[config.mk]
export PLATFORM = asap7
export DESIGN_NAME = sys_ctrl
export DESIGN_NICKNAME = d
export VERILOG_FILES = /design/src/rtl/sys_ctrl.sv
export SDC_FILE = /design/constraint.sdc
export NUM_CORES = 1
export LEC_CHECK = 0
export ABC_AREA = 1
export BUFFER_PORTS_ARGS = -buffer_cell BUFx2_ASAP7_75t_R
export CORE_AREA = 2.5 2.5 11 11.2
export CORNER = BC
export DETAILED_ROUTE_END_ITERATION = 8
export DIE_AREA = 0 0 13.5 13.7
export PLACE_DENSITY_LB_ADDON = 0.1
export SETUP_SLACK_MARGIN = 10.0
export SYNTH_ARGS = -nofsm -noshare
export SYNTH_HDL_FRONTEND = slang
export SYNTH_SLANG_ARGS = --single-unit
[constraint.sdc]
# times in ps, capacitances in fF
create_clock -name REF_CLK -period 410 [get_ports REF_CLK]
set_clock_uncertainty 10 [all_clocks]
set_input_delay 41 -clock REF_CLK [delete_from_list [all_inputs] [get_ports REF_CLK]]
set_output_delay 41 -clock REF_CLK [all_outputs]
set_load 3 [all_outputs]
[src/rtl/sys_ctrl.sv]
// sys_ctrl: decodes UART command frames, sequences register file and ALU accesses,
// and queues response bytes into the TX FIFO.
module sys_ctrl #(
    parameter int WIDTH           = 8,
    parameter int no_of_addresses = 16,
    parameter int address_bits    = $clog2(no_of_addresses)
) (
    input  logic                    REF_CLK,
    input  logic                    RST_N,
    input  logic [WIDTH-1:0]        RX_P_DATA,
    input  logic                    RX_D_VLD,
    input  logic [WIDTH-1:0]        RF_RD_DATA,
    input  logic                    RF_RD_DATA_VLD,
    input  logic [2*WIDTH-1:0]      ALU_OUT,
    input  logic                    ALU_OUT_VLD,
    input  logic                    FIFO_FULL,
    output logic [address_bits-1:0] RF_ADDRESS,
    output logic                    RF_WR_EN,
    output logic                    RF_RD_EN,
    output logic [WIDTH-1:0]        RF_WR_DATA,
    output logic                    ALU_EN,
    output logic [3:0]              ALU_FUN,
    output logic                    CLK_GATE_EN,
    output logic [WIDTH-1:0]        TX_P_DATA,
    output logic                    TX_D_VLD
);
    typedef enum logic [3:0] {
        IDLE, WR_ADDR, WR_DATA, RD_ADDR, RD_WAIT,
        OP_A, OP_B, ALU_FUN_S, ALU_WAIT, TX_BYTE0, TX_BYTE1
    } state_t;

    state_t                  state, state_nx;
    logic [2*WIDTH-1:0]      res, res_nx;
    logic                    two, two_nx;
    logic [address_bits-1:0] addr_nx;
    logic [WIDTH-1:0]        wdata_nx, tx_nx;
    logic [3:0]              fun_nx;
    logic                    wr_nx, rd_nx, alu_nx, txv_nx;

    always_comb begin
        state_nx = state;
        res_nx   = res;
        two_nx   = two;
        addr_nx  = RF_ADDRESS;
        wdata_nx = RF_WR_DATA;
        fun_nx   = ALU_FUN;
        tx_nx    = TX_P_DATA;
        wr_nx    = 1'b0;
        rd_nx    = 1'b0;
        alu_nx   = 1'b0;
        txv_nx   = 1'b0;
        case (state)
            IDLE: if (RX_D_VLD)
                case (RX_P_DATA)
                    WIDTH'(8'hAA): state_nx = WR_ADDR;
                    WIDTH'(8'hBB): state_nx = RD_ADDR;
                    WIDTH'(8'hCC): state_nx = OP_A;
                    WIDTH'(8'hDD): state_nx = ALU_FUN_S;
                    default:       state_nx = IDLE;
                endcase
            WR_ADDR: if (RX_D_VLD) begin
                addr_nx  = RX_P_DATA[address_bits-1:0];
                state_nx = WR_DATA;
            end
            WR_DATA: if (RX_D_VLD) begin
                wdata_nx = RX_P_DATA;
                wr_nx    = 1'b1;
                state_nx = IDLE;
            end
            RD_ADDR: if (RX_D_VLD) begin
                addr_nx  = RX_P_DATA[address_bits-1:0];
                rd_nx    = 1'b1;
                state_nx = RD_WAIT;
            end
            RD_WAIT: if (RF_RD_DATA_VLD) begin
                res_nx   = {{WIDTH{1'b0}}, RF_RD_DATA};
                two_nx   = 1'b0;
                state_nx = TX_BYTE0;
            end
            OP_A: if (RX_D_VLD) begin
                addr_nx  = '0;
                wdata_nx = RX_P_DATA;
                wr_nx    = 1'b1;
                state_nx = OP_B;
            end
            OP_B: if (RX_D_VLD) begin
                addr_nx  = address_bits'(1);
                wdata_nx = RX_P_DATA;
                wr_nx    = 1'b1;
                state_nx = ALU_FUN_S;
            end
            ALU_FUN_S: if (RX_D_VLD) begin
                fun_nx   = RX_P_DATA[3:0];
                alu_nx   = 1'b1;
                state_nx = ALU_WAIT;
            end
            ALU_WAIT: if (ALU_OUT_VLD) begin
                res_nx   = ALU_OUT;
                two_nx   = 1'b1;
                state_nx = TX_BYTE0;
            end
            // TX_P_DATA only changes alongside its strobe, so it holds under backpressure
            TX_BYTE0: if (!FIFO_FULL) begin
                tx_nx    = res[WIDTH-1:0];
                txv_nx   = 1'b1;
                state_nx = two ? TX_BYTE1 : IDLE;
            end
            TX_BYTE1: if (!FIFO_FULL) begin
                tx_nx    = res[2*WIDTH-1:WIDTH];
                txv_nx   = 1'b1;
                state_nx = IDLE;
            end
            default: state_nx = IDLE;
        endcase
    end

    always_ff @(posedge REF_CLK or negedge RST_N) begin
        if (!RST_N) begin
            state       <= IDLE;
            res         <= '0;
            two         <= 1'b0;
            RF_ADDRESS  <= '0;
            RF_WR_DATA  <= '0;
            ALU_FUN     <= '0;
            TX_P_DATA   <= '0;
            RF_WR_EN    <= 1'b0;
            RF_RD_EN    <= 1'b0;
            ALU_EN      <= 1'b0;
            TX_D_VLD    <= 1'b0;
            CLK_GATE_EN <= 1'b0;
        end else begin
            state       <= state_nx;
            res         <= res_nx;
            two         <= two_nx;
            RF_ADDRESS  <= addr_nx;
            RF_WR_DATA  <= wdata_nx;
            ALU_FUN     <= fun_nx;
            TX_P_DATA   <= tx_nx;
            RF_WR_EN    <= wr_nx;
            RF_RD_EN    <= rd_nx;
            ALU_EN      <= alu_nx;
            TX_D_VLD    <= txv_nx;
            CLK_GATE_EN <= state_nx inside {OP_A, OP_B, ALU_FUN_S, ALU_WAIT};
        end
    end
endmodule

Word level (Yosys, flattened, before mapping)

Index checks and enable logic that the tools add are counted.

Flip-flop bits (word level): 50
Input port bits: 38
Output and inout port bits: 29
Word-level logic and storage cells: 83

Equal/unequal tests: 25
Muxes and demuxes: 33
Reduce and logical (&&, ||, !) cells: 13

Operators by type and width:

| operator                                                         | number |
|---|---|
| 4-bit two-way mux                                                | 15 |
| 4-bit one-hot mux with 11 select lines                           | 1 |
| 8-bit == test (second input constant)                            | 4 |
| 16-bit two-way mux                                               | 2 |
| 16-bit one-hot mux with 2 select lines                           | 1 |
| 4-bit by 3-bit == test with 1-bit output (second input constant) | 7 |
| 4-bit == test (second input constant)                            | 4 |
| 8-bit two-way mux                                                | 2 |
| 8-bit one-hot mux with 2 select lines                            | 1 |
| 2-bit != test (second input constant)                            | 6 |
| 3-bit one-hot mux with 4 select lines                            | 1 |
| 4-bit one-hot mux with 3 select lines                            | 1 |
| 4-bit by 2-bit == test with 1-bit output (second input constant) | 2 |
| 1-bit two-way mux                                                | 8 |
| 3-bit AND reduction                                              | 2 |
| 4-bit by 1-bit == test with 1-bit output (second input constant) | 1 |
| 4-bit logical NOT                                                | 1 |
| 2-bit AND reduction                                              | 2 |
| 4-bit AND reduction                                              | 1 |
| 2-bit nonzero test                                               | 2 |
| 4-bit nonzero test                                               | 1 |
| 2-bit OR reduction                                               | 2 |
| 3-bit nonzero test                                               | 1 |
| 3-bit OR reduction                                               | 1 |
| other kinds (2)                                                  | 2 |

Depth between registers and ports, before layout

Gate-level depths: netlist of run 1.

Word-level depth: 6
Gate-level depth with buffers: 11

Worst setup path before layout of run 1

No wires, ideal clock.

Kind: reg-to-reg
Start: register state[3]
End: register RF_ADDRESS[1]
Library setup time: 14.7 ps
Arrival: 183.0 ps
Data required time: 385.3 ps
Setup slack: 202.3 ps
Stages on the path, launching flop included: 8
Period minus slack after synthesis: 207.7 ps
Path through: DFFASRHQNx1 NAND2x1 NOR2x1 AO21x1 AO21x1 BUFx2 NOR2x1 AO21x1

Cells in the longest elaborated chain, start to end: 4

Ends and longest elaborated chain:

| element                                                                                              | line | RTL |
|---|---|---|
| start, declared                                                                                      | 32   | `state_t state, state_nx;` |
| start signal, assigned                                                                               | 132  | `state <= state_nx;` |
| 4-bit by 2-bit == test with 1-bit output or 4-bit by 1-bit == test with 1-bit output (tied branches) | 52   | `case (state)` |
| 2-bit OR reduction (no line)                                                                         | n/a  |  |
| 2-bit by 1-bit != test with 1-bit output (no line) or 3-bit nonzero test (tied branches)             | n/a  |  |
| 4-bit AND reduction (no line)                                                                        | n/a  |  |
| end signal, assigned                                                                                 | 135  | `RF_ADDRESS <= addr_nx;` |
| end, declared                                                                                        | 17   | `output logic [address_bits-1:0] RF_ADDRESS,` |

Several ways; a longest one is shown, not always the timed one.
A chain may end at the register's enable or synchronous reset.

Worst setup path in the final report of run 1

Start: register state[3]
End: register TX_P_DATA[1]

Cells in the longest elaborated chain, start to end: 3

Ends and longest elaborated chain:

| element                                                       | line | RTL |
|---|---|---|
| 4-bit == test                                                 | 52   |  |
| 2-bit != test (no line) or 2-bit nonzero test (tied branches) | n/a  |  |
| 3-bit AND reduction (no line)                                 | n/a  |  |
| end signal, assigned                                          | 138  | `TX_P_DATA <= tx_nx;` |
| end, declared                                                 | 24   | `output logic [WIDTH-1:0] TX_P_DATA,` |

Several ways; a longest one is shown, not always the timed one.

==> results.toml, run 1 <==
[run_status]
status = "complete, no violations"

[sta]
fmax_ghz = 3.81
tightest_slew_ps = 165
fin_tns_setup_ps = 0
report.final.slew_viol_count = 0
grt_setup_unrepaired = "no"
slew_headroom_pct = 48.4
min_period_over_period_pct = 64.0
hold_ws_ps = 2.43
setup_viol = 0
worst_slack_ps = 147
min_period_ps = 263
hold_viol_final = 0

[layout]
layout_common_cells = "BUFx2, INVx1, DFFASRHQNx1, TIEHIx1"
drive_above_1_share_pct = 30.4
final_common_cell = "BUFx2"
final_nets = 462
diodes = 0
areaGrowthSynthToFinish_pct = 21.1
final_core_util_pct = 72.3

[routing]
wl_per_cell_um = 1.75
vias = 2832
wl_m4_um = 90
first_pass_iters = 4
routed_via_density = 5.82
drc = 0
wl_m3_um = 381
drtIter0Drc = 94
detail-route-antenna-nets = 0
wl_um = 851
wl_m2_um = 326

[power_and_ir_drop]
vdd_ir_drop_max_uv = 4200
power.density_mw_per_mm2 = 16400
p_leak_nw = 23.3

[cts]
cts_tree = "built"
clkTransAtPathRegs_ps = 34
cts_setup_buffers = 0
cts_buffers = 5
h-tree-depth = 2
cts.sinks = 50
root_buffer = "BUFx2"
clk_path_buf_depth = 2
clk_latency_ps = 42

[logic_synthesis]
yosysWarnings = 1
synth.distinct_cells = 26
avgSynthCellArea_um2 = 0.139
seq_area_frac_synth_pct = 45.0
synth_area_um2 = 42.1
synthArstFlopShare_pct = 100
synth_cells = 303
ys_ff_latch = 50
ys.flop_type = "DFFASRHQNx1"

[floorplan]
die_height_um = 13.7
dieArea_um2 = 185
num_rows = 31
pin_count = 67
core_area_um2 = 70.5
die_w_um = 13.5
start_util_pct = 59.7

[global_routing]
grt_max_degree = 51
grt_pass1_vias = 2783
grt_pass1_wl_um = 1360
gr-total-overflow = 0
track_usage_pct = 5.61

[place]
routabilityCongestion = 0.534
port_buffers = 66
place_ws_ps = 153
dp_hpwl_um = 690

[job]
cap_violations = 0

[setup_path]
crit_required_ps = 440
worstSetupPathType = "flip-flop to flip-flop"
worstSetupEndpointType = "flip-flop"
critPathLaunchType = "flip-flop"
crit_fanout = 19
arrival_ps = 293

[hold_path]
hold_path.class = "input pin to flip-flop"
[metrics by stage]
| step | area (µm²) | power (W) | cells |
|---|---|---|---|
| after floorplan | 44.2 | 0.000685 | 352 |
| after global placement | 49.5 | 0.000753 | 467 |
| after detailed placement | 49.5 | 0.000759 | 467 |
| after CTS | 50.9 | 0.000844 | 486 |
| after global routing | 51.0 | 0.000871 | 487 |
| final | 51.0 | 0.000838 | 487 |
[per-layer routing]
metal	global-route usage (%)	vias up	part of all wire (%)
M6	0	0	0
M3	10.5	146	45
M5	2.45	0	6.2
M2	12.5	1501	38
M7	0	-	0
M4	2.07	45	11
M1	-	1140	-
[cells by family after synthesis]
family | synth area share [%]
AO/OA/AOI/OAI | 19.4
AND/OR/NAND/NOR | 25.6
buffers and inverters | 9.84
flip-flops | 45.0
other | 0.104
[layout make-up]
type | instances | area [µm²]
Clock buffer | 5 | 0.365
Inverter | 61 | 2.78
Multi-Input combinational cell | 178 | 18.9
Timing Repair Buffer | 78 | 5.69
Tap cell | 62 | 1.81
Sequential cell | 50 | 19.0
Fill cell | 435 | 19.5
Clock inverter | 3 | 0.248
Tie cell | 50 | 2.19
[report_power, final]
group	total, W	switching (W)	internal, W
clock	0.0000850	0.0000630	0.0000221
combinational	0.000425	0.000247	0.000177
sequential	0.000328	0.0000543	0.000273
[cell usage after synthesis (2+ instances only)]
master / instances / area share (%)
INVx1: 55 / 5.7
AO22x1: 8 / 2.5
INVx3: 2 / 0.35
INVx2: 4 / 0.55
BUFx2: 5 / 0.87
NOR3x1: 5 / 1.9
NAND2x2: 9 / 3.1
AOI211x1: 8 / 3.3
NOR2x2: 4 / 1.4
AND3x1: 11 / 2.3
NOR2x1: 37 / 7.7
OAI21x1: 6 / 1.7
BUFx3: 3 / 0.62
OA21x2: 13 / 3.2
AND2x2: 6 / 1.2
DFFASRHQNx1: 50 / 45
NAND2x1: 22 / 4.6
BUFx6f: 5 / 1.7
AND3x4: 3 / 1.5
AO21x1: 37 / 7.7
AOI21x1: 4 / 1.1
NAND3x1: 2 / 0.76
[sequential cells by signal, indices dropped and copies added, names as in the netlist, 4 cells and up]
signal      cells
TX_P_DATA       8
res            16
state           4
RF_WR_DATA      8
RF_ADDRESS      4
ALU_FUN         4
[path summary, 6_finish.rpt]
path | endpoint | depth (start not counted) | startpoint | slack (ps)
min | RF_WR_DATA[4]$_DFFE_PN0P_ | 2 | RX_P_DATA[4] | 2
max in group asynchronous | ALU_FUN[2]$_DFFE_PN0P_ | 1 | RST_N | 340
min in group asynchronous | RF_WR_EN$_DFF_PN0_ | 1 | RST_N | 10
max reg2reg | TX_P_DATA[1]$_DFFE_PN0P_ | 5 | state[3]$_DFF_PN0_ | 147
max | TX_P_DATA[1]$_DFFE_PN0P_ | 5 | state[3]$_DFF_PN0_ | 147
min reg2reg | TX_P_DATA[3]$_DFFE_PN0P_ | 2 | TX_P_DATA[3]$_DFFE_PN0P_ | 38
[repair_timing]
| item | CTS | global route |
|---|---|---|
| hold buffers | 11 | 1 |
| endpoints found under the hold margin | 11 | 2 |
| gates resized for setup | 0 | 0 |
[critical path: stages (launching register included)]
cell and delay, ps:
DFFASRHQNx1 67, NOR2x2 35, NAND2x2 44, AO21x1 61, AOI211x1 16, AO21x1 20
No activity file was read; power rests on OpenSTA's default activity.
==> inputs of run 2 (changes only) <==
--- a/config.mk
+++ b/config.mk
@@ -7,10 +7,10 @@
 export LEC_CHECK = 0
 export ABC_AREA = 1
 export BUFFER_PORTS_ARGS = -buffer_cell BUFx2_ASAP7_75t_R
-export CORE_AREA = 2.5 2.5 11 11.2
+export CORE_AREA = 2.5 2.5 11.8 12
 export CORNER = BC
 export DETAILED_ROUTE_END_ITERATION = 8
-export DIE_AREA = 0 0 13.5 13.7
+export DIE_AREA = 0 0 14.3 14.5
 export PLACE_DENSITY_LB_ADDON = 0.1
 export SETUP_SLACK_MARGIN = 10.0
 export SYNTH_ARGS = -nofsm -noshare
==> constraint.sdc (replaced) <==
# times in ps, capacitances in fF
create_clock -name REF_CLK -period 220 [get_ports REF_CLK]
set_clock_uncertainty 10 [all_clocks]
set_input_delay 22 -clock REF_CLK [delete_from_list [all_inputs] [get_ports REF_CLK]]
set_output_delay 22 -clock REF_CLK [all_outputs]
set_load 3 [all_outputs]
==> run 2 against run 1 <==
Maximum frequency is 27% higher; sequential share of layout area fell by 3.0 points; final cell count is 11% higher; sequential power is 80% higher; largest power group unchanged; highest routed layer unchanged.
==> results.toml, run 2 (same netlist as run 1, synthesis figures left out) <==
[cts]
root_buffer = "BUFx2"
cts_tree = "built"
clk_latency_ps = 45
clkTransAtPathRegs_ps = 37
h-tree-depth = 2
cts.sinks = 50
cts_buffers = 5
clk_path_buf_depth = 2

[setup_path]
cpPeakStageDelay_ps = 59
crit_chain = "INVx2, NOR2x2, NAND2x2, AO21x1, BUFx3, AOI211x1, AO21x1"
worstSetupEndpointType = "flip-flop"
r2r_cells = 7
timing.rr.start = "state[1]$_DFF_PN0_"
worstSetupPathType = "flip-flop to flip-flop"
worst-path-buf-inv = 2
cp_common_cell = "AO21x1"
arrival_ps = 227
crit_required_ps = 241
crit_slowest_cell = "DFFASRHQNx1"
timing.reg2reg.setup_slack_ps = 14
crit-reg2reg-capture = "TX_P_DATA[3]$_DFFE_PN0P_"
crit_fanout = 17
cp_top_family = "flip-flops"
critPathLaunchType = "flip-flop"

[routing]
wl_m4_um = 83
wl_m2_um = 365
wl_um = 899
routed_via_density = 5.61
vias = 3040
wl_per_cell_um = 1.66
first_pass_iters = 3
detail-route-antenna-nets = 0
wl_m3_um = 399
drtIter0Drc = 81
drc = 0

[power_and_ir_drop]
p_seq_share_pct = 35.4
power.density_mw_per_mm2 = 30100
switching_share_pct = 42.0
pwr-share-comb_pct = 53.2
p_switching_w = 0.000702
p_clk_share_pct = 11.3
power.internal_w = 0.000968
p_leak_nw = 27.2
vdd_ir_drop_max_uv = 7500

[global_routing]
gr-total-overflow = 0
grt_pass1_wl_um = 1450
grt_max_degree = 51
grt_pass1_vias = 2929
track_usage_pct = 5.30

[hold_path]
min_to = "state[1]$_DFF_PN0_"
hold_path.class = "input pin to flip-flop"
hold_depth = 6
min_from = "FIFO_FULL"

[layout]
max_flop_register = "res"
areaGrowthSynthToFinish_pct = 31.8
top_regs = "res x16, RF_WR_DATA x8, TX_P_DATA x8"
layout_common_cells = "BUFx2, INVx1, DFFASRHQNx1, TIEHIx1, AO21x1"
fill_cells = 496
largest_reg_flops = 16
final_common_cell = "BUFx2"
diodes = 0
drive_above_1_share_pct = 38.2
final_nets = 511
final_core_util_pct = 65.4

[job]
cap_violations = 0

[floorplan]
core_area_um2 = 84.8
dieArea_um2 = 207
die_w_um = 14.3
pin_count = 67
num_rows = 34
die_height_um = 14.5
start_util_pct = 49.6

[sta]
min_period_over_period_pct = 93.6
hold_viol_final = 0
fmax_ghz = 4.86
slew_headroom_pct = 47.9
grt_setup_unrepaired = "yes"
setup_viol = 0
tightest_slew_ps = 167
report.final.slew_viol_count = 0
min_period_ps = 206
fin_tns_setup_ps = 0

[place]
dp_hpwl_um = 694
routabilityCongestion = 0.532
port_buffers = 66

[run_status]
status = "complete, no violations"
run 2: cell types whose count changed in the layout (fill, tap and decap cells not counted), sizes merged:
| cell | previous run | this run |
|---|---|---|
| BUF | 83 | 133 |
| INV | 64 | 63 |
run 2: worst max path at each step:
stage	start	end	slack [ps]	depth (start not counted)
floorplan	state[3]$_DFF_PN0_	RF_ADDRESS[1]$_DFFE_PN0P_	12	7
global placement	state[3]$_DFF_PN0_	CLK_GATE_EN$_DFF_PN0_	12	8
detailed placement	state[3]$_DFF_PN0_	CLK_GATE_EN$_DFF_PN0_	9	8
CTS	state[1]$_DFF_PN0_	CLK_GATE_EN$_DFF_PN0_	10	10
global route	state[1]$_DFF_PN0_	CLK_GATE_EN$_DFF_PN0_	8	10
finish	state[1]$_DFF_PN0_	TX_P_DATA[3]$_DFFE_PN0P_	14	7
run 2: timing repair:
| item | in CTS | in global routing |
|---|---|---|
| resized for setup | 1 | 4 |
| hold endpoints to repair | 47 | 4 |
| pin swaps | 1 | 4 |
| setup endpoints to repair | 18 | 19 |
| setup buffers | 2 | 2 |
| hold buffers | 42 | 4 |
| cloned | 0 | 1 |
run 2: through the flow:
| step | area (µm²) | power, W | instances | hold slack [ps] | worst slack [ps] |
|---|---|---|---|---|---|
| 6_report | 55.5 | 0.00167 | 542 | 2.34 | 14.0 |
| 5_1_grt | 55.5 | 0.00174 | 542 | -0.326 | 7.99 |
| 4_1_cts | 54.7 | 0.00166 | 535 | 0.0239 | 10.1 |
| 3_5_place_dp | 50.6 | 0.00145 | 483 | 28.1 | 8.88 |
| 3_3_place_gp | 50.6 | 0.00144 | 483 | 27.8 | 11.7 |
| 2_1_floorplan | 44.2 | 0.00128 | 352 | -4.90 | 12.3 |
run 2: metal layers:
metal / vias up / global-route usage [%] / part of all wire [%]
M5: 0 / 1.87 / 5.6
M1: 1238 / - / -
M4: 41 / 2.36 / 9.2
M6: 0 / 0 / 0
M3: 138 / 9.97 / 44
M2: 1623 / 11.7 / 41
M7: - / 0 / 0
run 2: layout make-up:
type	count	area, µm²	area share [%]
clock inverters	2	0.190	0.342
repair buffers	127	9.67	17.4
well taps	68	1.98	3.57
multi-input cells	178	19.1	34.5
flip-flops and latches	50	19.0	34.2
clock buffers	6	0.598	1.08
tie cells	50	2.19	3.94
inverters	61	2.78	5.02
run 2: worst min-delay path, cell delays in order:
cell     delay, ps
BUFx2           12
NOR2x1           7
NAND2x1          9
OAI21x1          7
NOR2x1           8
NAND2x2          7
run 2: power groups by stage:
stage / Combinational, W / Sequential, W / Clock [W]
finish: 0.000889 / 0.000592 / 0.000189
global route: 0.000939 / 0.000599 / 0.000201
CTS: 0.000876 / 0.000592 / 0.000191
detailed placement: 0.000841 / 0.000607 / 0
global placement: 0.000832 / 0.000606 / 0
floorplan: 0.000677 / 0.000599 / 0
==> inputs of run 3 (changes only) <==
--- a/config.mk
+++ b/config.mk
@@ -5,12 +5,11 @@
 export SDC_FILE = /design/constraint.sdc
 export NUM_CORES = 1
 export LEC_CHECK = 0
-export ABC_AREA = 1
 export BUFFER_PORTS_ARGS = -buffer_cell BUFx2_ASAP7_75t_R
-export CORE_AREA = 2.5 2.5 11.8 12
+export CORE_AREA = 2.5 2.5 11.4 11.6
 export CORNER = BC
 export DETAILED_ROUTE_END_ITERATION = 8
-export DIE_AREA = 0 0 14.3 14.5
+export DIE_AREA = 0 0 13.9 14.1
 export PLACE_DENSITY_LB_ADDON = 0.1
 export SETUP_SLACK_MARGIN = 10.0
 export SYNTH_ARGS = -nofsm -noshare
==> run 3 against run 2 <==
Power decreased by 7.4%; die area decreased by 5.5%; register-to-register slack about the same; maximum frequency rose by 0.17%; sequential power shrank 3%; via count rose by 1.4%; synthesized area fell by 9.2%; critical endpoint is now CLK_GATE_EN$_DFF_PN0_; largest cell class is now sequential cells.
==> results.toml, run 3 <==
[logic_synthesis]
synth_cells = 278
yosysWarnings = 1
synth.top_cells.by_area = "DFFASRHQNx1, AO21x1, INVx1"
yosysMostFrequentCell = "INVx1"
ys_ff_latch = 50
synth.distinct_cells = 28
synth_top_area_cell = "DFFASRHQNx1"
avgSynthCellArea_um2 = 0.137
ys.flop_type = "DFFASRHQNx1"
synth_common_cells = "INVx1, DFFASRHQNx1, AO21x1"
synth_top_cell_area_share_pct = 49.6
synthArstFlopShare_pct = 100
synth_area_um2 = 38.2
seq_area_frac_synth_pct = 49.6

[routing]
detail-route-antenna-nets = 0
wl_per_cell_um = 1.70
wl_m3_um = 399
wl_m2_um = 321
vias = 3084
drtIter0Drc = 76
first_pass_iters = 3
routed_via_density = 5.91
wl_um = 885
wl_m4_um = 113
drc = 0

[place]
placed_cells = 451
port_buffers = 66
dpl_cell_area_um2 = 46.5
routabilityCongestion = 0.557
dp_hpwl_um = 645

[global_routing]
grt_max_degree = 51
track_usage_pct = 5.43
grt_pass1_wl_um = 1410
grt_pass1_vias = 2841
gr-total-overflow = 0

[power_and_ir_drop]
p_leak_nw = 27.1
power.density_mw_per_mm2 = 29700
power.internal_w = 0.000974
p_seq_share_pct = 37.2
p_switching_w = 0.000572
switching_share_pct = 37.0
pwr-share-comb_pct = 52.5
p_clk_share_pct = 10.3
vdd_ir_drop_max_uv = 6970

[layout]
top_regs = "res x16, RF_WR_DATA x8, TX_P_DATA x8"
fill_cells = 464
fin_cells = 522
areaGrowthSynthToFinish_pct = 36.3
largest_reg_flops = 16
diodes = 0
design_area_um2 = 52.1
max_flop_register = "res"
layout_common_cells = "BUFx2, INVx1, DFFASRHQNx1, TIEHIx1, AO21x1"
drive_above_1_share_pct = 42.8
final_common_cell = "BUFx2"
final_nets = 496

[floorplan]
num_rows = 32
core_area_um2 = 76.5
start_util_pct = 49.9
die_height_um = 14.1
die_w_um = 13.9
pin_count = 67
dieArea_um2 = 196

[setup_path]
worstSetupEndpointType = "flip-flop"
arrival_ps = 228
critPathLaunchType = "flip-flop"
worstSetupPathType = "flip-flop to flip-flop"
crit_required_ps = 242
crit_fanout = 13
r2r_cells = 6

[sta]
report.final.slew_viol_count = 0
setup_viol = 0
grt_setup_unrepaired = "no"
fmax_ghz = 4.86
fin_tns_setup_ps = 0
min_period_over_period_pct = 93.5
hold_viol_final = 0
hold_ws_ps = 2.04
min_period_ps = 206
slew_headroom_pct = 45.6
tightest_slew_ps = 174

[cts]
clkTransAtPathRegs_ps = 32
clk_path_buf_depth = 2
h-tree-depth = 2
root_buffer = "BUFx2"
cts.sinks = 50
cts_tree = "built"
cts_buffers = 5
clk_latency_ps = 41

[run_status]
status = "complete, no violations"

[hold_path]
hold_path.class = "input pin to asynchronous set/reset pin"

[job]
cap_violations = 0
[run 3: cell count changes after synthesis, moves of 8 or more]
cell | before | now
AND4x1 | 0 | 11
AO32x1 | 0 | 10
NOR2x1 | 37 | 13
AO21x1 | 37 | 27
OA211x2 | 0 | 11
NAND2x2 | 9 | 0
AND2x2 | 6 | 14
AO22x1 | 8 | 0
[run 3: what timing repair did]
item | CTS | global route
hold buffers | 58 | 0
setup buffers | 1 | 3
endpoints found under the setup margin | 6 | 13
endpoints found under the hold margin | 34 | 0
gates resized for setup | 0 | 4
cloned | 0 | 2
pin swaps | 0 | 0
[run 3: power groups by stage]
stage	registers (W)	logic [W]	clock network (W)
final	0.000575	0.000812	0.000159
after detailed placement	0.000592	0.000722	0
after CTS	0.000574	0.000790	0.000161
after floorplan	0.000582	0.000574	0
after global routing	0.000582	0.000855	0.000169
after global placement	0.000591	0.000716	0
[run 3: cells by family after synthesis]
kind of cell / synth area share, %
buffers and inverters: 10.6
AOI/OAI and AO/OA: 20.2
DFF: 49.6
other: 0.114
and+or+nand+nor: 18.7
xor gates and xnor gates: 0.878
[run 3: worst max-delay path, stage by stage, from the launching register on]
cell,delay [ps]
DFFASRHQNx1,54
BUFx3,26
AND3x1,18
OA21x2,24
OR4x2,37
NOR2x1,9
OA21x2,16
[run 3: path summary, 6_finish.rpt]
path / startpoint / endpoint / slack (ps)
min in group REF_CLK: RX_P_DATA[0] / ALU_FUN[0]$_DFFE_PN0P_ / 3
min reg2reg: RF_ADDRESS[0]$_DFFE_PN0P_ / RF_ADDRESS[0]$_DFFE_PN0P_ / 30
min: RST_N / RF_WR_EN$_DFF_PN0_ / 2
max: state[2]$_DFF_PN0_ / CLK_GATE_EN$_DFF_PN0_ / 14
max in group asynchronous: RST_N / res[7]$_DFFE_PN0P_ / 151
max reg2reg: state[2]$_DFF_PN0_ / CLK_GATE_EN$_DFF_PN0_ / 14
[run 3: cell type report]
| type | count | area, µm² | share of cell area [%] |
|---|---|---|---|
| Tie cell | 50 | 2.19 | 4.20 |
| Clock inverter | 1 | 0.0729 | 0.140 |
| Timing Repair Buffer | 140 | 10.7 | 20.5 |
| Clock buffer | 6 | 0.539 | 1.04 |
| Inverter | 58 | 2.62 | 5.04 |
| Sequential cell | 50 | 19.0 | 36.4 |
| Multi-Input combinational cell | 153 | 15.2 | 29.2 |
| Tap cell | 64 | 1.87 | 3.58 |
[run 3: routing by layer]
metal  part of all wire, %  up-vias  GRT usage (%)
M1                       -     1221              -
M2                      36     1636           11.8
M3                      45      187           10.0
M4                      13       40           2.65
M5                     5.8        0           2.15
M6                       0        0              0
M7                       0        -              0
[run 3: metrics by stage]
step | setup slack, ps | total power [W] | utilization, %
floorplan | 15.1 | 0.00116 | -
global placement | 12.3 | 0.00131 | 60.8
detailed placement | 8.37 | 0.00131 | 60.8
CTS | 11.5 | 0.00152 | 67.3
global route | 10.3 | 0.00161 | 68.1
finish | 14.4 | 0.00155 | 68.1
